The PDK used here is ASAP7 with modified .lib files: the timing, capacitance and power values were changed, while the .lef, .gds and wire RC files are unchanged. All results below are for the modified .lib, and differ from what the original PDK gives.

$ cat src/rtl/cpu_defs.sv
// Shared definitions for the 19-bit single-cycle core: PC width, opcode
// patterns for JSB/RET and the pc_mux select encodings.
package cpu_defs;
  localparam int ADDR_W = 12;

  localparam logic [4:0] JSB = 5'b11101;   // instr[18:14]
  localparam logic [5:0] RET = 6'b111100;  // instr[18:13]

  typedef enum logic [1:0] {
    PC_NEXT   = 2'b00,
    PC_BRANCH = 2'b01,
    PC_JUMP   = 2'b10,
    PC_RET    = 2'b11
  } pc_mux_e;
endpackage

$ cat src/rtl/stack_regfile.sv
// DEPTH x ADDR_W storage for the return stack: one synchronous write port,
// one asynchronous read port. Contents are not reset.
module stack_regfile #(
  parameter int ADDR_W = cpu_defs::ADDR_W,
  parameter int DEPTH  = 8,
  localparam int PW    = $clog2(DEPTH)
) (
  input  logic              i_clk,
  input  logic              i_we,
  input  logic [PW-1:0]     i_waddr,
  input  logic [ADDR_W-1:0] i_wdata,
  input  logic [PW-1:0]     i_raddr,
  output logic [ADDR_W-1:0] o_rdata
);
  logic [ADDR_W-1:0] r_mem [DEPTH];

  always_ff @(posedge i_clk) begin
    if (i_we) r_mem[i_waddr] <= i_wdata;
  end

  assign o_rdata = r_mem[i_raddr];
endmodule

$ cat src/rtl/return_stack.sv
// Hardware return-address stack: JSB pushes PC+1, RET reads top_addr the same
// cycle. Circular or discard-on-full behaviour, with sticky error flags.
module return_stack
  import cpu_defs::*;
#(
  parameter int ADDR_W = cpu_defs::ADDR_W,
  parameter int DEPTH  = 8,
  parameter int WRAP   = 1,
  localparam int PW    = $clog2(DEPTH),
  localparam int CW    = PW + 1
) (
  input  logic              clk,
  input  logic              reset,
  input  logic              push,
  input  logic              pop,
  input  logic [ADDR_W-1:0] push_addr,
  input  logic              err_clr,
  output logic [ADDR_W-1:0] top_addr,
  output logic              empty,
  output logic              full,
  output logic [CW-1:0]     count,
  output logic              overflow,
  output logic              underflow
);
  logic [PW-1:0]     r_wr_ptr;
  logic [CW-1:0]     r_cnt;
  logic              r_ovf, r_unf;

  logic [PW-1:0]     w_top_idx, w_ptr_nxt, w_waddr;
  logic [CW-1:0]     w_cnt_nxt;
  logic              w_we, w_ovf_ev, w_unf_ev, w_empty, w_full;
  logic [ADDR_W-1:0] w_rdata;

  assign w_top_idx = r_wr_ptr - PW'(1);
  assign w_empty   = (r_cnt == '0);
  assign w_full    = (r_cnt == CW'(DEPTH));

  // Push+pop is pop-then-push: on a non-empty stack that is a top replace.
  always_comb begin
    w_we      = 1'b0;
    w_waddr   = r_wr_ptr;
    w_ptr_nxt = r_wr_ptr;
    w_cnt_nxt = r_cnt;
    w_ovf_ev  = 1'b0;
    w_unf_ev  = 1'b0;
    unique case ({push, pop})
      2'b10: begin
        if (!w_full) begin
          w_we      = 1'b1;
          w_ptr_nxt = r_wr_ptr + PW'(1);
          w_cnt_nxt = r_cnt + CW'(1);
        end else begin
          w_ovf_ev = 1'b1;
          if (WRAP != 0) begin
            w_we      = 1'b1;
            w_ptr_nxt = r_wr_ptr + PW'(1);
          end
        end
      end
      2'b01: begin
        if (!w_empty) begin
          w_ptr_nxt = w_top_idx;
          w_cnt_nxt = r_cnt - CW'(1);
        end else begin
          w_unf_ev = 1'b1;
        end
      end
      2'b11: begin
        w_we = 1'b1;
        if (!w_empty) begin
          w_waddr = w_top_idx;
        end else begin
          w_unf_ev  = 1'b1;
          w_ptr_nxt = r_wr_ptr + PW'(1);
          w_cnt_nxt = r_cnt + CW'(1);
        end
      end
      default: ;
    endcase
  end

  always_ff @(posedge clk) begin
    if (!reset) begin
      r_wr_ptr <= '0;
      r_cnt    <= '0;
      r_ovf    <= 1'b0;
      r_unf    <= 1'b0;
    end else begin
      r_wr_ptr <= w_ptr_nxt;
      r_cnt    <= w_cnt_nxt;
      r_ovf    <= w_ovf_ev | (r_ovf & ~err_clr);
      r_unf    <= w_unf_ev | (r_unf & ~err_clr);
    end
  end

  stack_regfile #(.ADDR_W(ADDR_W), .DEPTH(DEPTH)) u_rf (
    .i_clk   (clk),
    .i_we    (w_we & reset),
    .i_waddr (w_waddr),
    .i_wdata (push_addr),
    .i_raddr (w_top_idx),
    .o_rdata (w_rdata)
  );

  assign top_addr  = w_empty ? '0 : w_rdata;
  assign empty     = w_empty;
  assign full      = w_full;
  assign count     = r_cnt;
  assign overflow  = r_ovf;
  assign underflow = r_unf;
endmodule

$ cat config.mk
export PLATFORM = asap7
export DESIGN_NAME = return_stack
export DESIGN_NICKNAME = d
export VERILOG_FILES = /design/src/rtl/cpu_defs.sv /design/src/rtl/stack_regfile.sv /design/src/rtl/return_stack.sv
export SDC_FILE = /design/constraint.sdc
export NUM_CORES = 1
export LEC_CHECK = 0
export BUFFER_PORTS_ARGS = -buffer_cell BUFx2_ASAP7_75t_R
export CORE_ASPECT_RATIO = 1.5
export CORE_MARGIN = 1
export CORE_UTILIZATION = 40
export CORNER = WC
export CTS_CLUSTER_SIZE = 40
export DETAILED_ROUTE_END_ITERATION = 12
export HOLD_SLACK_MARGIN = 2.0
export PLACE_DENSITY = 0.66
export SYNTH_ARGS = -nofsm -noshare
export SYNTH_HDL_FRONTEND = slang
export SYNTH_HIERARCHICAL = 1
export SYNTH_MINIMUM_KEEP_SIZE = 0
export SYNTH_SLANG_ARGS = --single-unit
export WC_NLDM_LIB_FILES = /design/modified/asap7sc7p5t_AO_RVT_SS_nldm_211120.lib /design/modified/asap7sc7p5t_INVBUF_RVT_SS_nldm_220122.lib /design/modified/asap7sc7p5t_OA_RVT_SS_nldm_211120.lib /design/modified/asap7sc7p5t_SIMPLE_RVT_SS_nldm_211120.lib /design/modified/asap7sc7p5t_SEQ_RVT_SS_nldm_220123.lib
$ cat constraint.sdc
# times in ps, capacitances in fF
create_clock -name clk -period 990 [get_ports clk]
set_clock_uncertainty 10 [all_clocks]
set_input_delay 49.5 -clock clk [delete_from_list [all_inputs] [get_ports clk]]
set_output_delay 49.5 -clock clk [all_outputs]
set_load 2 [all_outputs]
$ cat asap7_excerpts/config.mk
# Some lines of asap7/config.mk
# The design's config.mk overrides what is set with ?=.
export DONT_USE_CELLS          = *x1p*_ASAP7* *xp*_ASAP7*
export DONT_USE_CELLS          += SDF* ICG*
export IO_PLACER_H             ?= M4
export IO_PLACER_V             ?= M5
export MIN_ROUTING_LAYER       ?= M2
export MIN_CLK_ROUTING_LAYER   ?= M4
export MAX_ROUTING_LAYER       ?= M7
$ cat asap7_excerpts/tech.lef
# Some lines of asap7/lef/asap7_tech_1x_201209.lef
LAYER M2
  TYPE ROUTING ;
  DIRECTION HORIZONTAL ;
  WIDTH 0.018 ;
  PITCH 0.045 0.036 ;
END M2
LAYER M3
  TYPE ROUTING ;
  DIRECTION VERTICAL ;
  PITCH 0.036 ;
  WIDTH 0.018 ;
END M3
LAYER M4
  TYPE ROUTING ;
  DIRECTION HORIZONTAL ;
  PITCH 0.048 ;
  WIDTH 0.024 ;
END M4
LAYER M5
  TYPE ROUTING ;
  DIRECTION VERTICAL ;
  PITCH 0.048 ;
  WIDTH 0.024 ;
END M5
LAYER M6
  TYPE ROUTING ;
  DIRECTION HORIZONTAL ;
  PITCH 0.064 ;
  WIDTH 0.032 ;
END M6
LAYER M7
  TYPE ROUTING ;
  DIRECTION VERTICAL ;
  PITCH 0.064 ;
  WIDTH 0.032 ;
  TYPE ROUTING ;
  DIRECTION VERTICAL ;
END M7
# Some lines of asap7/lef/asap7sc7p5t_28_R_1x_220121a.lef
SITE asap7sc7p5t
  CLASS CORE ;
  SIZE 0.054 BY 0.270 ;
END asap7sc7p5t
$ cat asap7_excerpts/setRC.tcl
# Some lines of asap7/setRC.tcl
# kohm/um and fF/um, for estimates until the routed wires are extracted.
set_layer_rc -layer M2 -resistance 4.62311E-02 -capacitance 1.84542E-01
set_layer_rc -layer M3 -resistance 3.63251E-02 -capacitance 1.53955E-01
set_layer_rc -layer M4 -resistance 2.03083E-02 -capacitance 1.89434E-01
set_layer_rc -layer M5 -resistance 1.93005E-02 -capacitance 1.71593E-01
set_layer_rc -layer M6 -resistance 1.18619E-02 -capacitance 1.76146E-01
set_layer_rc -layer M7 -resistance 1.25311E-02 -capacitance 1.47030E-01
set_wire_rc -signal -resistance 3.23151E-02 -capacitance 1.73323E-01
set_wire_rc -clock -resistance 5.13971E-02 -capacitance 1.44549E-01
$ cat asap7_excerpts/modified/cells.lib
/* modified .lib (not the original values) */
/* An excerpt, not the whole library; the values are the modified ones that the flow read. Cells:
   for some kinds of gate, the type with the most total area after synthesis of run 1. It also
   covers part of the worst setup path after synthesis of run 1. Delay tables are given for some
   arcs of that path, cut to the rows and columns near its slews and loads. Of an arc's conditions,
   only those that set its delay on the path are kept. The other tables are samples, cut to their
   first index points. All files have the units and conditions of the first. Everything else is left
   out. */
/* /design/modified/asap7sc7p5t_AO_RVT_SS_nldm_211120.lib (modified) */
library (asap7sc7p5t_AO_RVT_SS_nldm_211120) {
  delay_model : table_lookup;
  capacitive_load_unit (1,ff);
  leakage_power_unit : "1pW";
  time_unit : "1ps";
  voltage_unit : "1V";
  nom_voltage : 0.63;
  lu_table_template (delay_template_7x7_x1) {
    variable_1 : input_net_transition;
    variable_2 : total_output_net_capacitance;
  }
  cell (AO21x1_ASAP7_75t_R) {
    area : 0.08748;
    leakage_power () {
      value : 877.564;
    }
    pin (Y) {
      direction : output;
      function : "(A1 * A2) + (B)";
      max_capacitance : 46.08;
      timing () {
        related_pin : "A1";
        timing_sense : positive_unate;
        timing_type : combinational;
        cell_rise (delay_template_7x7_x1) {
          index_1 ("5, 10, 20");
          index_2 ("0.72, 1.44, 2.88");
          values ( \
            "23.5492, 28.5603, 37.7927", \
            "24.7543, 29.7684, 38.9994", \
            "27.0851, 32.0664, 41.3005" \
          );
        }
      }
    }
    pin (A1) {
      direction : input;
      capacitance : 0.432185;
    }
    pin (A2) {
      direction : input;
      capacitance : 0.443732;
    }
    pin (B) {
      direction : input;
      capacitance : 0.444478;
    }
  }
}
/* /design/modified/asap7sc7p5t_INVBUF_RVT_SS_nldm_220122.lib (modified) */
library (asap7sc7p5t_INVBUF_RVT_SS_nldm_211120) {
  lu_table_template (delay_template_7x7_x1) {
    variable_1 : input_net_transition;
    variable_2 : total_output_net_capacitance;
  }
  cell (BUFx2_ASAP7_75t_R) {
    area : 0.0729;
    leakage_power () {
      value : 1659.59;
    }
    pin (Y) {
      direction : output;
      function : "A";
      max_capacitance : 92.16;
    }
    pin (A) {
      direction : input;
      capacitance : 0.521695;
    }
  }
  cell (BUFx3_ASAP7_75t_R) {
    area : 0.08748;
    pin (Y) {
      direction : output;
      function : "A";
      max_capacitance : 92.16;
      timing () {
        related_pin : "A";
        timing_sense : positive_unate;
        timing_type : combinational;
        cell_fall (delay_template_7x7_x1) {
          index_1 ("10, 20, 40");
          index_2 ("5.76, 11.52");
          values ( \
            "47.1602, 60.4501", \
            "52.0434, 65.3444", \
            "61.2847, 74.5801" \
          );
        }
      }
    }
    pin (A) {
      direction : input;
      capacitance : 0.605338;
    }
  }
  cell (INVx1_ASAP7_75t_R) {
    area : 0.04374;
    leakage_power () {
      value : 403.08;
    }
    pin (Y) {
      direction : output;
      function : "!A";
      max_capacitance : 46.08;
      timing () {
        related_pin : "A";
        timing_sense : negative_unate;
        timing_type : combinational;
        cell_fall (delay_template_7x7_x1) {
          index_1 ("20, 40");
          index_2 ("0.72, 1.44");
          values ( \
            "11.856, 15.3642", \
            "15.987, 20.9448" \
          );
        }
      }
    }
    pin (A) {
      direction : input;
      capacitance : 0.578766;
    }
  }
}
/* /design/modified/asap7sc7p5t_OA_RVT_SS_nldm_211120.lib (modified) */
library (asap7sc7p5t_OA_RVT_SS_nldm_211120) {
  lu_table_template (delay_template_7x7_x1) {
    variable_1 : input_net_transition;
    variable_2 : total_output_net_capacitance;
  }
  cell (OA211x2_ASAP7_75t_R) {
    area : 0.11664;
    leakage_power () {
      value : 987.677;
    }
    pin (Y) {
      direction : output;
      function : "(A1 * B * C) + (A2 * B * C)";
      max_capacitance : 92.16;
    }
    pin (A1) {
      direction : input;
      capacitance : 0.438942;
    }
    pin (A2) {
      direction : input;
      capacitance : 0.466961;
    }
    pin (B) {
      direction : input;
      capacitance : 0.353994;
    }
    pin (C) {
      direction : input;
      capacitance : 0.363901;
    }
  }
  cell (OA21x2_ASAP7_75t_R) {
    area : 0.10206;
    pin (Y) {
      direction : output;
      function : "(A1 * B) + (A2 * B)";
      max_capacitance : 92.16;
      timing () {
        related_pin : "B";
        timing_sense : positive_unate;
        timing_type : combinational;
        when : "(A1 * !A2)";
        cell_rise (delay_template_7x7_x1) {
          index_1 ("20, 40, 80");
          index_2 ("1.44, 2.88");
          values ( \
            "26.0761, 30.3635", \
            "29.7387, 34.0236", \
            "35.8468, 40.2566" \
          );
        }
      }
    }
    pin (A1) {
      direction : input;
      capacitance : 0.497615;
    }
    pin (A2) {
      direction : input;
      capacitance : 0.526636;
    }
    pin (B) {
      direction : input;
      capacitance : 0.51566;
    }
  }
}
/* /design/modified/asap7sc7p5t_SIMPLE_RVT_SS_nldm_211120.lib (modified) */
library (asap7sc7p5t_SIMPLE_RVT_SS_nldm_211120) {
  lu_table_template (delay_template_7x7_x1) {
    variable_1 : input_net_transition;
    variable_2 : total_output_net_capacitance;
  }
  power_lut_template (power_template_7x7_x1) {
    variable_1 : input_transition_time;
    variable_2 : total_output_net_capacitance;
  }
  cell (AND2x2_ASAP7_75t_R) {
    area : 0.08748;
    leakage_power () {
      value : 1851.94;
    }
    pin (Y) {
      direction : output;
      function : "(A * B)";
      max_capacitance : 92.16;
    }
    pin (A) {
      direction : input;
      capacitance : 0.469871;
    }
    pin (B) {
      direction : input;
      capacitance : 0.514907;
    }
  }
  cell (AND3x2_ASAP7_75t_R) {
    area : 0.10206;
    pin (Y) {
      direction : output;
      function : "(A * B * C)";
      max_capacitance : 92.16;
      timing () {
        related_pin : "C";
        timing_sense : positive_unate;
        timing_type : combinational;
        cell_fall (delay_template_7x7_x1) {
          index_1 ("40, 80, 160");
          index_2 ("1.44, 2.88");
          values ( \
            "45.2406, 50.4765", \
            "57.9616, 63.4406", \
            "74.2928, 80.5116" \
          );
        }
      }
    }
    pin (A) {
      direction : input;
      capacitance : 0.575471;
    }
    pin (B) {
      direction : input;
      capacitance : 0.534956;
    }
    pin (C) {
      direction : input;
      capacitance : 0.569333;
    }
  }
  cell (FAx1_ASAP7_75t_R) {
    area : 0.20412;
    leakage_power () {
      value : 1437.04;
    }
    pin (CON) {
      direction : output;
      function : "(!A * !B) + (!A * !CI) + (!B * !CI)";
      max_capacitance : 46.08;
      timing () {
        related_pin : "A";
        timing_sense : negative_unate;
        timing_type : combinational;
        cell_rise (delay_template_7x7_x1) {
          index_1 ("5, 10");
          index_2 ("0.72, 1.44");
          values ( \
            "21.4778, 28.3488", \
            "22.7324, 29.6244" \
          );
        }
      }
    }
    pin (SN) {
      direction : output;
      function : "(A * B * !CI) + (A * !B * CI) + (!A * B * CI) + (!A * !B * !CI)";
      max_capacitance : 46.08;
    }
    pin (A) {
      direction : input;
      capacitance : 1.73186;
    }
    pin (B) {
      direction : input;
      capacitance : 1.89496;
    }
    pin (CI) {
      direction : input;
      capacitance : 1.43798;
    }
  }
  cell (NAND2x1_ASAP7_75t_R) {
    area : 0.08748;
    leakage_power () {
      value : 968.905;
    }
    pin (Y) {
      direction : output;
      function : "(!A) + (!B)";
      max_capacitance : 46.08;
      timing () {
        related_pin : "B";
        timing_sense : negative_unate;
        timing_type : combinational;
        cell_rise (delay_template_7x7_x1) {
          index_1 ("10, 20, 40, 80");
          index_2 ("0.72, 1.44, 2.88");
          values ( \
            "13.263, 17.9676, 26.9448", \
            "16.6706, 21.2037, 30.2736", \
            "21.9502, 27.9183, 37.2614", \
            "29.2344, 37.3466, 49.9942" \
          );
        }
      }
      internal_power () {
        related_pin : "B";
        rise_power (power_template_7x7_x1) {
          index_1 ("5, 10");
          index_2 ("0.72, 1.44");
          values ( \
            "0.182704, 0.188419", \
            "0.1752, 0.182356" \
          );
        }
      }
    }
    pin (A) {
      direction : input;
      capacitance : 0.665927;
    }
    pin (B) {
      direction : input;
      capacitance : 0.6656;
    }
  }
  cell (NOR2x1_ASAP7_75t_R) {
    area : 0.08748;
    leakage_power () {
      value : 933.246;
    }
    pin (Y) {
      direction : output;
      function : "(!A * !B)";
      max_capacitance : 46.08;
      timing () {
        related_pin : "A";
        timing_sense : negative_unate;
        timing_type : combinational;
        cell_rise (delay_template_7x7_x1) {
          index_1 ("5, 10, 20");
          index_2 ("0.72, 1.44");
          values ( \
            "10.0402, 13.3883", \
            "11.2153, 14.5882", \
            "13.2496, 16.6477" \
          );
        }
      }
      internal_power () {
        related_pin : "B";
        rise_power (power_template_7x7_x1) {
          index_1 ("5, 10");
          index_2 ("0.72, 1.44, 2.88");
          values ( \
            "0.266804, 0.270687, 0.272819", \
            "0.25965, 0.264308, 0.268204" \
          );
        }
      }
    }
    pin (A) {
      direction : input;
      capacitance : 0.770968;
    }
    pin (B) {
      direction : input;
      capacitance : 0.783636;
    }
  }
  cell (OR3x1_ASAP7_75t_R) {
    area : 0.08748;
    pin (Y) {
      direction : output;
      function : "(A) + (B) + (C)";
      max_capacitance : 46.08;
      timing () {
        related_pin : "C";
        timing_sense : positive_unate;
        timing_type : combinational;
        cell_fall (delay_template_7x7_x1) {
          index_1 ("20, 40, 80");
          index_2 ("0.72, 1.44, 2.88, 5.76");
          values ( \
            "48.6043, 54.4013, 63.8812, 80.136", \
            "52.4596, 58.2497, 67.6972, 83.992", \
            "58.6547, 64.6713, 74.3486, 90.8007" \
          );
        }
      }
    }
    pin (A) {
      direction : input;
      capacitance : 0.395409;
    }
    pin (B) {
      direction : input;
      capacitance : 0.36785;
    }
    pin (C) {
      direction : input;
      capacitance : 0.368225;
    }
  }
  cell (OR4x1_ASAP7_75t_R) {
    area : 0.10206;
    leakage_power () {
      value : 764.383;
    }
    pin (Y) {
      direction : output;
      function : "(A) + (B) + (C) + (D)";
      max_capacitance : 46.08;
    }
    pin (A) {
      direction : input;
      capacitance : 0.398871;
    }
    pin (B) {
      direction : input;
      capacitance : 0.367114;
    }
    pin (C) {
      direction : input;
      capacitance : 0.364214;
    }
    pin (D) {
      direction : input;
      capacitance : 0.377961;
    }
  }
  cell (XNOR2x2_ASAP7_75t_R) {
    area : 0.16038;
    leakage_power () {
      value : 2525.57;
    }
    pin (Y) {
      direction : output;
      function : "(A * B) + (!A * !B)";
      max_capacitance : 92.16;
      timing () {
        related_pin : "A";
        timing_sense : positive_unate;
        timing_type : combinational;
        when : "B";
        cell_rise (delay_template_7x7_x1) {
          index_1 ("5, 10");
          index_2 ("1.44, 2.88");
          values ( \
            "28.0365, 33.2107", \
            "29.2001, 34.376" \
          );
        }
      }
    }
    pin (A) {
      direction : input;
      capacitance : 0.730775;
    }
    pin (B) {
      direction : input;
      capacitance : 0.695621;
    }
  }
}
/* /design/modified/asap7sc7p5t_SEQ_RVT_SS_nldm_220123.lib (modified) */
library (asap7sc7p5t_SEQ_RVT_SS_nldm_220123) {
  lu_table_template (delay_template_7x7) {
    variable_1 : input_net_transition;
    variable_2 : total_output_net_capacitance;
  }
  power_lut_template (passive_power_template_7x1) {
    variable_1 : input_transition_time;
  }
  cell (DFFHQNx1_ASAP7_75t_R) {
    area : 0.2916;
    leakage_power () {
      value : 2864.9;
    }
    pin (QN) {
      direction : output;
      function : "IQN";
      max_capacitance : 46.08;
      timing () {
        related_pin : "CLK";
        timing_sense : non_unate;
        timing_type : rising_edge;
        cell_fall (delay_template_7x7) {
          index_1 ("5, 10");
          index_2 ("0.72, 1.44, 2.88, 5.76");
          values ( \
            "61.3595, 68.7538, 80.3932, 97.3384", \
            "62.973, 70.3635, 82.0145, 98.9644" \
          );
        }
      }
    }
    pin (CLK) {
      direction : input;
      capacitance : 0.330512;
      internal_power () {
        when : "(!D * !QN)";
        fall_power (passive_power_template_7x1) {
          index_1 ("5, 10, 20");
          values ( \
            "0.52351, 0.521071, 0.516318" \
          );
        }
      }
    }
    pin (D) {
      direction : input;
      capacitance : 0.388297;
    }
    ff (IQN,IQNN) {
      clocked_on : "CLK";
      next_state : "!D";
    }
  }
}
# results with the modified .lib
### Word level (Yosys, flattened, before mapping)

Memory sizes are Yosys's and may differ from the RTL's.
Index checks and enable logic that the tools add are counted.

* eq/ne operators: 7
* reductions and logical operators: 6
* bitwise logic cells: 6
* add/subtract/negate cells: 4
* multiplexer cells: 16

Operators by type and width (count)
* 2-to-1 mux 12 bit: 1
* 2-to-1 mux 4 bit: 3
* one-hot mux 4 bit (3 select lines): 1
* 2-to-1 mux 3 bit: 3
* one-hot mux 3 bit (3 select lines): 1
* 2-to-1 mux 1 bit: 7
* != test 2 bit, second input constant: 3
* adder 4 x 1 -> 4 bit, second input constant: 1
* equality test 2 bit, second input constant: 2
* equality test 4 bit, second input constant: 1
* logical NOT 4 bit: 1
* AND reduction 4 bit: 1
* OR reduction 2 bit: 2
* subtractor 4 x 1 -> 4 bit, second input constant: 1
* adder 3 x 1 -> 3 bit, second input constant: 1
* AND 1 bit: 3
* nonzero test 3 bit: 1
* subtractor 3 x 1 -> 3 bit, second input constant: 1
* equality test 2 x 1 -> 1 bit, second input constant: 1
* bitwise OR 1 bit: 2
* AND reduction 2 bit: 1
* NOT 1 bit: 1

* input bits: 17
* flip-flop bits (word level): 9
* memories: 1
* output and inout port bits: 20
* word-level logic and storage cells: 44
* RAM bits: 96

Memories
* u_rf.r_mem: depth 8, width 12, rd ports 1, clocked after memory_dff 0, wr ports 1, line stack_regfile.sv:15 `logic [ADDR_W-1:0] r_mem [DEPTH];`

### Logic depth before layout (Yosys ltp)

Gate-level depths: netlist of run 1.

* depth in word-level cells: 6
* mapped depth: 12
* depth with buffers taken out: 10

### By module

Netlist of run 1, hierarchy kept.

Modules (own cells, without submodules)
* stack_regfile: instances 1, area an instance 64.050 µm², cells each 508, sequential area each 27.994 µm²
* return_stack: instances 1, area an instance 11.329 µm², cells each 99, sequential area each 2.624 µm²

### Worst setup path after synthesis of run 1

No wires, ideal clock.

* path kind: register to register
* start: reg r_cnt[2] (netlist: count[2])
* end: mem u_rf.r_mem[2][0]
* library setup time: 24.3 ps
* cell stages (with the launch flop): 13
* path buffers: 2
* data arrival time: 517.0 ps
* path slack: 438.7 ps
* clock period less this slack: 551.3 ps
* required time: 955.7 ps
* cells stage by stage: DFFHQNx1 AND3x2 NAND2x2 INVx3 OR3x1 NAND2x1 OA21x2 INVx1 OR4x1 BUFx2 BUFx3 NAND2x1 OA21x2

* word-level cells in the longest chain between the ends: 3

Ends and longest elaborated chain
* start: declaration: line return_stack.sv:26 `logic [CW-1:0] r_cnt;`
* start signal: assignment: line return_stack.sv:90 `r_cnt <= w_cnt_nxt;`
* logical NOT 4 bit: line return_stack.sv:35 `assign w_empty = (r_cnt == '0);`
* net empty: line return_stack.sv:19 `output logic empty,`
* 2-to-1 mux 3 bit
* 2-to-1 mux 3 bit: line return_stack.sv:46 `unique case ({push, pop})`
* net w_waddr[1]: line return_stack.sv:29 `logic [PW-1:0] w_top_idx, w_ptr_nxt, w_waddr;`
* end: declaration: line stack_regfile.sv:15

The timed path passes the listed nets, and every way through them passes these cells.

### Worst setup path in the final report of run 1

* start: reg r_wr_ptr[0]
* end: out top_addr[10]

* word-level cells in the longest chain between the ends: 3

Ends and longest elaborated chain
* start: declaration: line return_stack.sv:25 `logic [PW-1:0] r_wr_ptr;`
* start signal: assignment: line return_stack.sv:89 `r_wr_ptr <= w_ptr_nxt;`
* subtractor 3 x 1 -> 3 bit: line return_stack.sv:34 `assign w_top_idx = r_wr_ptr - PW'(1);`
* memory (8 x 12 bit)
* net w_rdata[10]: line return_stack.sv:32 `logic [ADDR_W-1:0] w_rdata;`
* 2-to-1 mux 12 bit: line return_stack.sv:105 `assign top_addr = w_empty ? '0 : w_rdata;`
* end: declaration: line return_stack.sv:18 `output logic [ADDR_W-1:0] top_addr,`

The timed path passes the listed nets, and every way through them passes these cells.

### Cells and area after synthesis of run 1, for the excerpt's cell types

Instances and area
* DFFHQNx1: count 105, area of all instances 30.618 µm²
* NAND2x1: count 88, area of all instances 7.698 µm²
* NOR2x1: count 66, area of all instances 5.774 µm²
* OA211x2: count 49, area of all instances 5.715 µm²
* AO21x1: count 65, area of all instances 5.686 µm²
* OA21x2: count 39, area of all instances 3.980 µm²
* INVx1: count 66, area of all instances 2.887 µm²
* AND2x2: count 26, area of all instances 2.274 µm²
* OR4x1: count 19, area of all instances 1.939 µm²
* BUFx2: count 24, area of all instances 1.750 µm²
* BUFx3: count 20, area of all instances 1.750 µm²
* XNOR2x2: count 5, area of all instances 0.802 µm²
* FAx1: count 1, area of all instances 0.204 µm²
* AND3x2: count 1, area of all instances 0.102 µm²
* OR3x1: count 1, area of all instances 0.087 µm²
* other types (16): count 32, area of all instances 4.112 µm²
* all cells: count 607, area of all instances 75.379 µm²

### Worst setup path after synthesis of run 1, arc by arc

No wires, ideal clock.

* path kind: register to register
* clock arrival at the launching flip-flop: 0.0 ps

Arc by arc
* DFFHQNx1: pins CLK to QN, edge in and out rise to fall, input transition 0.0 ps, load capacitance 2.72 fF, cell delay 77.5 ps
* AND3x2: pins C to Y, edge in and out fall to fall, input transition 47.5 ps, load capacitance 2.27 fF, cell delay 50.7 ps
* NAND2x2: pins B to Y, edge in and out fall to rise, input transition 21.6 ps, load capacitance 4.71 fF, cell delay 27.7 ps
* INVx3: pins A to Y, edge in and out rise to fall, input transition 49.6 ps, load capacitance 4.05 fF, cell delay 21.5 ps
* OR3x1: pins C to Y, edge in and out fall to fall, input transition 22.5 ps, load capacitance 2.26 fF, cell delay 60.3 ps
* NAND2x1: pins B to Y, edge in and out fall to rise, input transition 35.8 ps, load capacitance 0.52 fF, cell delay 19.2 ps
* OA21x2: pins B to Y, edge in and out rise to rise, input transition 27.6 ps, load capacitance 2.80 fF, cell delay 31.5 ps
* INVx1: pins A to Y, edge in and out rise to fall, input transition 21.1 ps, load capacitance 1.26 fF, cell delay 14.8 ps
* OR4x1: pins B to Y, edge in and out fall to fall, input transition 15.8 ps, load capacitance 0.52 fF, cell delay 56.4 ps
* BUFx2: pins A to Y, edge in and out fall to fall, input transition 21.3 ps, load capacitance 3.79 fF, cell delay 54.0 ps
* BUFx3: pins A to Y, edge in and out fall to fall, input transition 34.8 ps, load capacitance 6.38 fF, cell delay 60.3 ps
* NAND2x1: pins B to Y, edge in and out fall to rise, input transition 38.1 ps, load capacitance 0.52 fF, cell delay 19.8 ps
* OA21x2: pins B to Y, edge in and out rise to rise, input transition 22.0 ps, load capacitance 0.39 fF, cell delay 23.3 ps

* data arrival time: 517.0 ps
* required time: 955.7 ps
* path slack: 438.7 ps

# results with the modified .lib
==> impl_results.md, run 1 <==
* Initial cell density of the core at around two fifths
* Num CTS Buffers at 9
* Tmin final at 761 ps
* DRT iter0 DRCs at around 140
* CTS H-tree lvls at 3
* RD Place Congestion at between 0.5 and 0.6
* Worst-case clock buffer depth at 2
* Post-route ant nets at 0
* Top cells by count, synth: 105 x DFFHQNx1, 88 x NAND2x1, 66 x INVx1, 66 x NOR2x1, 65 x AO21x1
* Outcome: complete, no violations
* Logic pwr share at between 40 and 50%
* Wire length on M3 at 789 um
* Post-synthesis net count at 625
* Synth Cell Area at around 75 sq um
* Dpl hpwl at ~1000 um
* # port buffers at 36
* Final worst setup slack at about 230 ps
* Largest net degree at the start of global routing at between 60 and 70
* ANT cells at 0
* Critical Path RT at about 930 ps
* Static leakage at a little over 700 nW
* Mapped Avg Cell Area at approximately 0.12 sq um
* Slew @ Worst Pin at around 220 ps
* Die area at between 200 and 250 sq um
* Synthesis-to-finish area growth at 9.48%
* DR WL M4 at between 90 and 100 um
* Via Count at between 5000 and 6000
* Drt first pass iters at 4
* Yosys top cell area share at between 40% and 50%
* Seq/Total Area, Yosys at between 40% and 50%
* Reg area at a little over 30 sq um
* Crit Path Class: reg2out
* DR WL/cell at 1.96 um
* Reg clk slew, reported paths at around 54 ps
* Layout Cells excl Fill at about 780
* Routed WL at approximately 1500 um
* Grt total ovfl at 0
* Hold Crit Class: in2reg
* Footprint of the multi-input gates at about 37 sq um
* Ys async rst share at 0%
* Pwr dens at between 7000 and 8000 mW/mm^2
* Slew HR at about a third
* Filler Cell Count at 911
* Setup TNS at 0 ps
* Drt drc at 0
* Share of cells above drive strength 1 at about a third
* Cell Area, Placed at 77.8 sq um
* Dpl ws at between 200 and 300 ps
* Fin Hold WS at between 10 and 15 ps
* CP startpoint kind: flip-flop
* Die height at about 19 um
* Inst Count DP at 724
* Worst skew pair latency at approximately 130 ps
* Sw frac at 27.2%
* Root buffer cell: BUFx4
* Row cnt at 61
* RSZ-0062 raised after global routing: false
* Most common cell in the netlist: DFFHQNx1
* Global-route usage over all layers at around 7.6%
* Top-level I/O count at 37
* Vias in the first global route at approximately 4800
* Final worst-path cycle share at 76.9%
* Cell taking the most area after synthesis: DFFHQNx1
* Top_reg_cell synth: DFFHQNx1
* Design Area, Final at 82.5 sq um
* Layout Nets at about 670
* Total clock sinks at between 100 and 150
* Final setup vio count at 0
* #FFs+latches synth at 105
* First-pass GRT wire length at about 2400 um
* Die width at ~13 um
* Clock share of power at about 11%
* Area contributors post-synth: DFFHQNx1 41%, NAND2x1 10%, NOR2x1 7.7%, OA211x2 7.6%, AO21x1 7.5%
* Yosys Warn Count at 33
* Max Cap Viol at 0
* Final Max Tran Viols at 0
* Max Clk Rate at ~1300 MHz
* Routed length on M2 at slightly above 600 um
* NetSw at ~170 uW
* Max Used Layer: M5
* Total internal power at 451 uW
* Worst setup EP type: output pin
* Vias per inst at ~6.5
* Netlist cell types at 31
* TritonCTS clock tree: done
* Worst vdd ir at between 0.003 and 0.004 V
* CTS resizes at 0
* Gate Count Post-Synth at ~600
* Sequential power share at 39.0%
* Worst EP arrival at about 700 ps
* CP Max Fanout at 62
* Core area at approximately 180 sq um
* Final Hold Viols at 0
[sequential cells by signal (all words and copies together), names as in the netlist]
register / flops
count: 4
overflow: 1
r_wr_ptr: 3
u_rf/r_mem: 96
underflow: 1
[metal layers]
metal,vias up,track usage [%]
M7,-,0
M6,0,0
M5,0,2.01
M4,25,2.10
M3,218,16.0
M2,2732,16.7
M1,2074,-
[worst max-delay path, cell delays in order (launching register included)]
cell and delay, ps:
DFFHQNx3 156, BUFx5 152, NAND2x1 25, OA211x2 45, OR4x1 72, AND2x2 45, BUFx2 45
[logic make-up after synthesis]
group                    count (synthesis)  synth area share, %
adder cells (fa/ha/maj)                  1                0.271
buffers and inverters                  117                 9.85
XOR/XNOR                                 7                 1.49
AND/OR/NAND/NOR                        216                 25.9
flip-flops                             105                 40.6
AO/OA/AOI/OAI                          161                 21.9
[power by group through the flow]
stage	Combinational, mW	Clock [mW]	Sequential [mW]
detailed placement	0.306	0	0.248
finish	0.309	0.0696	0.243
global route	0.324	0.0729	0.246
floorplan	0.313	0	0.241
CTS	0.310	0.0700	0.243
global placement	0.304	0	0.248
[cell usage in the layout (no fill, tap or decap), types with 3 or more instances in the layout]
cell,synthesis,final
AO21x1,65,65
XNOR2x2,5,5
NAND2x1,88,88
DFFHQNx1,105,104
AND3x1,5,5
OA21x2,39,39
AND2x2,26,26
NOR2x1,66,66
BUFx4,0,9
OR4x1,19,19
OA211x2,49,49
AO32x1,3,3
INVx1,66,66
AND4x1,4,4
BUFx2,24,83
[worst paths after layout]
kind | start | to | slack [ps] | cells past startpoint
worst max register to register | r_wr_ptr[0]$_SDFFE_PN0P_ | u_rf/r_mem[7][7]$_DFFE_PP_ | 275 | 7
worst max-delay path | r_wr_ptr[0]$_SDFFE_PN0P_ | top_addr[10] | 229 | 6
worst min-delay path | reset | count[3]$_SDFFE_PN0P_ | 12 | 3
worst min register to register | u_rf/r_mem[2][1]$_DFFE_PP_ | u_rf/r_mem[2][1]$_DFFE_PP_ | 70 | 2
[cell type report]
class	count	share of cell area (%)
repair buffers	83	7.39
well taps	122	4.31
multi-input cells	385	45.2
inverters	67	3.59
flip-flops and latches	105	37.1
clock inverters	1	0.106
clock buffers	14	2.23
[through the flow]
stage                     utilization (%)  power [mW]
final                                44.8       0.621
after global placement               42.3       0.552
after global routing                 44.8       0.643
after detailed placement             42.3       0.554
after CTS                            44.8       0.623
after floorplan                         -       0.553
[timing repair]
item,CTS,global route
endpoints found under the hold margin,105,0
hold buffers,38,0
setup buffers,0,0
Power figures use the tool's default switching activity.
==> run 2, diff against run 1 <==
Clock period 990 ps to 730 ps, I/O delays scaled along.
# results with the modified .lib
==> run 2 against run 1 <==
The flow now finishes with violations (max-slew violations). Non-clock buffer count up 4. Design area rose by 0.74%. Die area unchanged. Final cell count increased by 0.64%. Combinational power increased by 38%. Via count down 2.2%. Global-route usage fell by 0.65 points. Worst hold slack worse by 1.4 ps.
==> impl_results.md, run 2 (same netlist as run 1, synthesis figures left out) <==
* Worst skew pair latency at 135 ps (was 134 ps)
* Final worst-path cycle share at 96.2%
* RSZ-0062 raised after global routing: false (unchanged)
* Drt drc at 0 (unchanged)
* Synthesis-to-finish area growth at 10.3% (was 9.48%)
* CP startpoint kind: flip-flop (unchanged)
* First-pass GRT wire length at 2240 um (was 2430 um)
* Final Hold Viols at 0 (unchanged)
* Die height at 18.8 um (unchanged)
* Commonest cells after routing, fill and taps aside: 104 x DFFHQNx1, 88 x NAND2x1, 85 x BUFx2 (was 104 x DFFHQNx1, 88 x NAND2x1, 83 x BUFx2)
* TritonCTS clock tree: done (unchanged)
* DRT iter0 DRCs at 62 (was 137)
* Vias per inst at 6.31 (was 6.50)
* DR WL M4 at 81 um (was 92 um)
* Slew HR at -0.866% (was 31.9%)
* Top-level I/O count at 37 (unchanged)
* CP Max Fanout at 96 (was 62)
* Die area at 248 sq um (unchanged)
* Sequential power share at 38.0% (was 39.0%)
* Num CTS Buffers at 9 (unchanged)
* Fin Hold WS at 10.7 ps (was 12.1 ps)
* Reg2reg path depth at 11 (was 7)
* Reg-to-reg startpoint: count[0]$_SDFFE_PN0P_ (was r_wr_ptr[0]$_SDFFE_PN0P_)
* # port buffers at 36 (unchanged)
* Outcome: finished, violations left (was complete, no violations)
* Routed WL at 1400 um (was 1520 um)
* NetSw at 231 uW (was 169 uW)
* Critical path, cell by cell: BUFx6f > NAND2x1 > OA211x2 > OR4x1 > AND2x2 > BUFx2 (was BUFx5 > NAND2x1 > OA211x2 > OR4x1 > AND2x2 > BUFx2)
* Worst EP arrival at 656 ps (was 702 ps)
* Total internal power at 619 uW (was 451 uW)
* CTS H-tree lvls at 3 (unchanged)
* Vias in the first global route at 4769 (was 4774)
* Final Max Tran Viols at 26 (was 0)
* Die width at 13.2 um (unchanged)
* Crit Path Class: reg2out (unchanged)
* Post-route ant nets at 0 (unchanged)
* Slew @ Worst Pin at 323 ps (was 218 ps)
* Worst path slowest cell: BUFx6f (was DFFHQNx3)
* Root buffer cell: BUFx4 (unchanged)
* Worst R2R Setup Slack at 98 ps (was 275 ps)
* Global-route usage over all layers at 6.94% (was 7.60%)
* Number of cells on the worst hold path at 4 (was 3)
* Static leakage at 719 nW (was 704 nW)
* Largest net degree at the start of global routing at 97 (was 63)
* RD Place Congestion at 0.533 (was 0.549)
* CP max stage delay at 106 ps (was 156 ps)
* Final setup vio count at 0 (unchanged)
* Via Count at 4937 (was 5049)
* Hold Crit Class: in2reg (unchanged)
* Hold EP: u_rf/r_mem[6][10]$_DFFE_PP_ (was count[3]$_SDFFE_PN0P_)
* CTS resizes at 0 (unchanged)
* Logic pwr share at 50.1% (was 49.8%)
* Setup TNS at 0 ps (unchanged)
* Reg area at 30.6 sq um (unchanged)
* Wire length on M3 at 708 um (was 789 um)
* Sw frac at 27.2% (about the same)
* Clock share of power at 11.9% (was 11.2%)
* Reg clk slew, reported paths at 54 ps (about the same)
* Filler Cell Count at 937 (was 911)
* DR WL/cell at 1.79 um (was 1.96 um)
* Worst setup EP type: output pin (unchanged)
* Source of the worst hold timing path: push_addr[10] (was reset)
* Worst-case clock buffer depth at 2 (unchanged)
* Dpl hpwl at 956 um (was 1020 um)
* Core area at 184 sq um (unchanged)
* Failing checks: max-slew violations
* Max Cap Viol at 0 (unchanged)
* Worst r2r dst: u_rf/r_mem[2][8]$_DFFE_PP_ (was u_rf/r_mem[7][7]$_DFFE_PP_)
* Drt first pass iters at 4 (unchanged)
* Initial cell density of the core at 40.9% (unchanged)
* Layout Nets at 673 (was 669)
* Most common cell after layout, fill and taps aside: DFFHQNx1 (unchanged)
* Critical Path RT at 684 ps (was 931 ps)
* Share of cells above drive strength 1 at 34.8% (was 34.4%)
* Max Clk Rate at between 1000 and 1500 MHz
* Max reg flops at 96 (unchanged)
* Pwr dens at 10200 mW/mm^2 (was 7530 mW/mm^2)
* ANT cells at 0 (unchanged)
* Tmin final at about 700 ps
* Worst vdd ir at 0.00557 V (was 0.00365 V)
* Grt total ovfl at 0 (unchanged)
* Reg with most FFs: u_rf/r_mem (unchanged)
* Footprint of the multi-input gates at 37.3 sq um (unchanged)
* Routed length on M2 at 581 um (was 609 um)
* Total clock sinks at 105 (unchanged)
* Row cnt at 61 (unchanged)
## run 2: worst max-delay path, delay by kind of cell (launching register included)
| kind | cells | cell delay, ps |
|---|---|---|
| AOI/OAI and AO/OA | 1 | 50 |
| buffers and inverters | 2 | 151 |
| DFF | 1 | 106 |
| and+or+nand+nor | 3 | 145 |
## run 2: worst max path at each step
stage,startpoint,to
after global placement,count[0]$_SDFFE_PN0P_,u_rf/r_mem[2][1]$_DFFE_PP_
after CTS,r_wr_ptr[0]$_SDFFE_PN0P_,top_addr[2]
after floorplan,count[2]$_SDFFE_PN0P_,u_rf/r_mem[2][0]$_DFFE_PP_
after detailed placement,count[2]$_SDFFE_PN0P_,u_rf/r_mem[2][8]$_DFFE_PP_
after global routing,r_wr_ptr[0]$_SDFFE_PN0P_,top_addr[2]
final,r_wr_ptr[0]$_SDFFE_PN0P_,top_addr[2]
## run 2: cell type report
class / count / area share [%]
tap: 122 / 4.28
multi-input combinational: 385 / 44.9
clock inverter: 3 / 0.351
inverter: 67 / 3.56
timing repair buffer: 87 / 7.80
sequential: 105 / 36.9
clock buffer: 13 / 2.23
## run 2: power by group through the flow
stage | Clock, mW | Combinational, mW | Sequential [mW]
4_1_cts | 0.102 | 0.428 | 0.323
5_1_grt | 0.107 | 0.445 | 0.327
3_5_place_dp | 0 | 0.423 | 0.331
2_1_floorplan | 0 | 0.424 | 0.326
3_3_place_gp | 0 | 0.419 | 0.330
6_report | 0.101 | 0.427 | 0.323
## run 2: metrics by stage
| step | cell area (sq um) | utilization (%) | setup WS, ps | cells | power [mW] |
|---|---|---|---|---|---|
| after global placement | 78.4 | 42.6 | 125 | 730 | 0.749 |
| after detailed placement | 78.4 | 42.6 | 111 | 730 | 0.754 |
| after global routing | 83.1 | 45.2 | 18.0 | 782 | 0.879 |
| after CTS | 82.9 | 45.0 | 40.1 | 779 | 0.854 |
| final | 83.1 | 45.2 | 27.6 | 782 | 0.851 |
| after floorplan | 75.4 | - | 179 | 607 | 0.750 |
## run 2: layer usage
metal | vias to the layer above | GRT usage [%] | share of wire, %
M1 | 2083 | - | -
M2 | 2671 | 15.4 | 42
M3 | 162 | 14.4 | 51
M4 | 21 | 1.93 | 5.8
M5 | 0 | 2.06 | 2.0
M6 | 0 | 0 | 0
M7 | - | 0 | 0
## run 2: repair_timing
item,in CTS,in global routing
setup buffers,0,0
endpoints found under the hold margin,105,4
endpoints found under the setup margin,0,0
hold buffers,33,3
==> run 3, diff against run 2 <==
Settings changed: ABC_AREA from default to 1, PLACE_DENSITY 0.66 to 0.65, SLEW_MARGIN from default to 20.
# results with the modified .lib
==> run 3 against run 2 <==
Largest cell class unchanged. Via count grew 26%. First-iteration DRC count increased by 63%. Core utilization fell by 3.1 points. Combinational power rose by 31%. Count of clock-buffer cells in the layout is the same. Critical path depth increased by 5. Worst setup slack improved by 12 ps. Die area is 38% higher. Design area rose by 35%. Sequential power up 2%. Sequential share of layout area fell by 9.7 points. The run now ends clean.
==> impl_results.md, run 3 <==
* Layout Nets at 859 (was 673)
* Share of cells above drive strength 1 at 40.2% (was 34.8%)
* Seq/Total Area, Yosys at 28.2% (was 40.6%)
* Cell Area, Placed at 108 sq um (was 78.4 sq um)
* #FFs+latches synth at 105 (unchanged)
* Worst path top cell family by delay: buffers and inverters (unchanged)
* Global-route usage over all layers at 6.64% (was 6.94%)
* Vias per inst at 6.26 (was 6.31)
* CP startpoint kind: flip-flop (unchanged)
* Root buffer cell: BUFx4 (unchanged)
* CP Max Fanout at 24 (was 96)
* Die height at 22.2 um (was 18.8 um)
* Dpl hpwl at 1160 um (was 956 um)
* Logic pwr share at 57.7% (was 50.1%)
* Worst setup EP type: output pin (unchanged)
* Static leakage at 864 nW (was 719 nW)
* Top-level I/O count at 37 (unchanged)
* # port buffers at 36 (unchanged)
* Vias in the first global route at 6062 (was 4769)
* Post-synthesis net count at 831 (was 625)
* Ys async rst share at 0% (unchanged)
* Mapped Avg Cell Area at 0.133 sq um (was 0.124 sq um)
* Die width at 15.4 um (was 13.2 um)
* Max reg flops at 96 (unchanged)
* Top cells by count, synth: 109 x NOR2x1, 105 x DFFHQNx1, 97 x OA21x2 (was 105 x DFFHQNx1, 88 x NAND2x1, 66 x INVx1, 66 x NOR2x1, 65 x AO21x1)
* Slew HR at 29.1% (was -0.866%)
* Grt total ovfl at 0 (unchanged)
* Worst-case clock buffer depth at 2 (unchanged)
* Outcome: complete, no violations (was finished, violations left)
* Most common cell after layout, fill and taps aside: NOR2x1 (was DFFHQNx1)
* Cell taking the most area after synthesis: DFFHQNx1 (unchanged)
* CTS H-tree lvls at 3 (unchanged)
* Clock share of power at 8.3% (was 11.9%)
* Max Cap Viol at 0 (unchanged)
* CP max stage delay at 153 ps (was 106 ps)
* Top_reg_cell synth: DFFHQNx1 (unchanged)
* Area contributors post-synth: DFFHQNx1 28%, NOR3x1 13%, NOR2x2 12%, OAI21x1 9.6%, OA21x2 9.1% (was DFFHQNx1 41%, NAND2x1 10%, NOR2x1 7.7%, OA211x2 7.6%, AO21x1 7.5%)
* Filler Cell Count at 1365 (was 937)
* Worst vdd ir at 0.00273 V (was 0.00557 V)
* Reg clk slew, reported paths at 52 ps (was 54 ps)
* Max Clk Rate at 1450 MHz (was 1420 MHz)
* Final worst-path cycle share at 94.6% (was 96.2%)
* DR WL/cell at 1.77 um (was 1.79 um)
* Die area at 342 sq um (was 248 sq um)
* Initial cell density of the core at 40.5% (was 40.9%)
* Yosys Warn Count at 33 (unchanged)
* Synth Cell Area at 108 sq um (was 75.4 sq um)
* DRT iter0 DRCs at 101 (was 62)
* Total clock sinks at 105 (unchanged)
* Fin Hold WS at 13.1 ps (was 10.7 ps)
* Final core occ at 42.1% (was 45.2%)
* Commonest cells after routing, fill and taps aside: 109 x NOR2x1, 104 x DFFHQNx1, 97 x OA21x2 (was 104 x DFFHQNx1, 88 x NAND2x1, 85 x BUFx2)
* Num CTS Buffers at 9 (unchanged)
* Gate Count Post-Synth at 813 (was 607)
* Row cnt at 74 (was 61)
* Pwr dens at 8620 mW/mm^2 (was 10200 mW/mm^2)
* Drt first pass iters at 3 (was 4)
* TritonCTS clock tree: done (unchanged)
* RD Place Congestion at 0.539 (was 0.533)
* NetSw at 348 uW (was 231 uW)
* Total power draw at 971 uW (was 851 uW)
* First-pass GRT wire length at 2960 um (was 2240 um)
* Most common cell in the netlist: NOR2x1 (was DFFHQNx1)
* Worst path bufs/invs at 4 (was 2)
* Sw frac at 35.8% (was 27.2%)
* RSZ-0062 raised after global routing: false (unchanged)
* Design Area, Final at 113 sq um (was 83.1 sq um)
* Routed WL at 1760 um (was 1400 um)
* Setup TNS at 0 ps (unchanged)
* Synthesis-to-finish area growth at 3.84% (was 10.3%)
* Critical path, cell by cell: NAND2x1 > INVx1 > NOR2x1 > INVx2 > BUFx4 > OAI21x1 > OAI21x1 > NOR2x1 > NOR2x2 > OA21x2 > BUFx2 (was BUFx6f > NAND2x1 > OA211x2 > OR4x1 > AND2x2 > BUFx2)
* Critical Path RT at 684 ps (about the same)
* Via Count at 6218 (was 4937)
* Netlist cell types at 26 (was 31)
* Reg with most FFs: u_rf/r_mem (unchanged)
* Final Max Tran Viols at 0 (was 26)
* Hold Crit Class: in2reg (unchanged)
* Final Hold Viols at 0 (unchanged)
* Core area at 268 sq um (was 184 sq um)
* Worst skew pair latency at 133 ps (was 135 ps)
* ANT cells at 0 (unchanged)
* Final setup vio count at 0 (unchanged)
* Worst EP arrival at 644 ps (was 656 ps)
* Post-route ant nets at 0 (unchanged)
* Total internal power at 623 uW (was 619 uW)
* Crit Path Class: reg2out (unchanged)
* Yosys top cell area share at 28.2% (was 40.6%)
* Largest net degree at the start of global routing at 89 (was 97)
* Drt drc at 0 (unchanged)
* Sequential power share at 34.0% (was 38.0%)
* Tmin final at 691 ps (was 702 ps)
* Slew @ Worst Pin at 227 ps (was 323 ps)
* Worst path slowest cell: DFFHQNx3 (was BUFx6f)
[run 3: cell types whose count changed after synthesis, moves of 15 or more]
cell,previous run,this run
AO21x1,65,3
OA21x2,39,97
OA211x2,49,0
OR4x1,19,0
NOR2x1,66,109
INVx1,66,88
OAI21x1,1,89
NOR2x2,0,86
NOR3x1,0,89
NAND2x1,88,17
BUFx12f,1,16
[run 3: per-layer routing]
| layer | wire length, um | GRT usage, % | vias up |
|---|---|---|---|
| M6 | 0 | 0 | 0 |
| M3 | 921 | 14.3 | 122 |
| M5 | 23 | 1.40 | 0 |
| M7 | 0 | 0 | - |
| M4 | 67 | 1.41 | 19 |
| M1 | - | - | 2609 |
| M2 | 743 | 14.9 | 3468 |
[run 3: through the flow]
step | cells | setup WS, ps
final | 993 | 39.5
after global routing | 993 | 3.41
after CTS | 992 | 24.2
after detailed placement | 939 | 151
after global placement | 939 | 162
after floorplan | 813 | 295
[run 3: path summary, 6_finish.rpt]
check | slack, ps | start | cells past startpoint | to
max | 39 | r_wr_ptr[0]$_SDFFE_PN0P_ | 11 | top_addr[7]
min | 13 | push_addr[3] | 5 | u_rf/r_mem[7][3]$_DFFE_PP_
max reg2reg | 94 | count[2]$_SDFFE_PN0P_ | 10 | u_rf/r_mem[2][9]$_DFFE_PP_
min reg2reg | 53 | u_rf/r_mem[7][2]$_DFFE_PP_ | 1 | u_rf/r_mem[7][2]$_DFFE_PP_
[run 3: logic make-up (layout without fill, tap and decap cells)]
family	count (synthesis)	after routing	share of synthesized area [%]
adders and majority gates	1	1	0.188
xor gates and xnor gates	8	8	1.21
AOI/OAI and AO/OA	194	194	19.5
DFF	105	105	28.2
and+or+nand+nor	336	336	38.3
buffers and inverters	169	201	12.6
[run 3: area by class of cell]
type                            instances  area, sq um  area share, %
Multi-Input combinational cell        539         64.2           57.0
Sequential cell                       105         30.6           27.2
Timing Repair Buffer                   86         7.26           6.45
Inverter                              100         4.62           4.10
Tap cell                              148         4.32           3.83
Clock buffer                           13         1.41           1.26
Clock inverter                          2        0.175          0.155
[run 3: what timing repair did]
action / 4_1_cts / 5_1_grt
gates resized for setup: 0 / 2
hold buffers: 38 / 0
endpoints found under the hold margin: 105 / 0
setup buffers: 0 / 0
setup endpoints to repair: 0 / 8
[run 3: power groups by stage]
stage / registers (mW) / clock network (mW) / logic, mW
2_1_floorplan: 0.331 / 0 / 0.559
3_3_place_gp: 0.338 / 0 / 0.557
3_5_place_dp: 0.339 / 0 / 0.559
4_1_cts: 0.331 / 0.0824 / 0.564
5_1_grt: 0.335 / 0.0860 / 0.592
6_report: 0.330 / 0.0807 / 0.561
[run 3: worst register-to-register path: stages, from the launching register on]
cell	delay, ps
DFFHQNx1	109
NAND2x2	70
NOR2x2	40
NOR2x1	31
XOR2x2	42
INVx2	13
NAND2x2	36
BUFx10	90
BUFx24	109
NOR3x1	57
NOR2x2	12
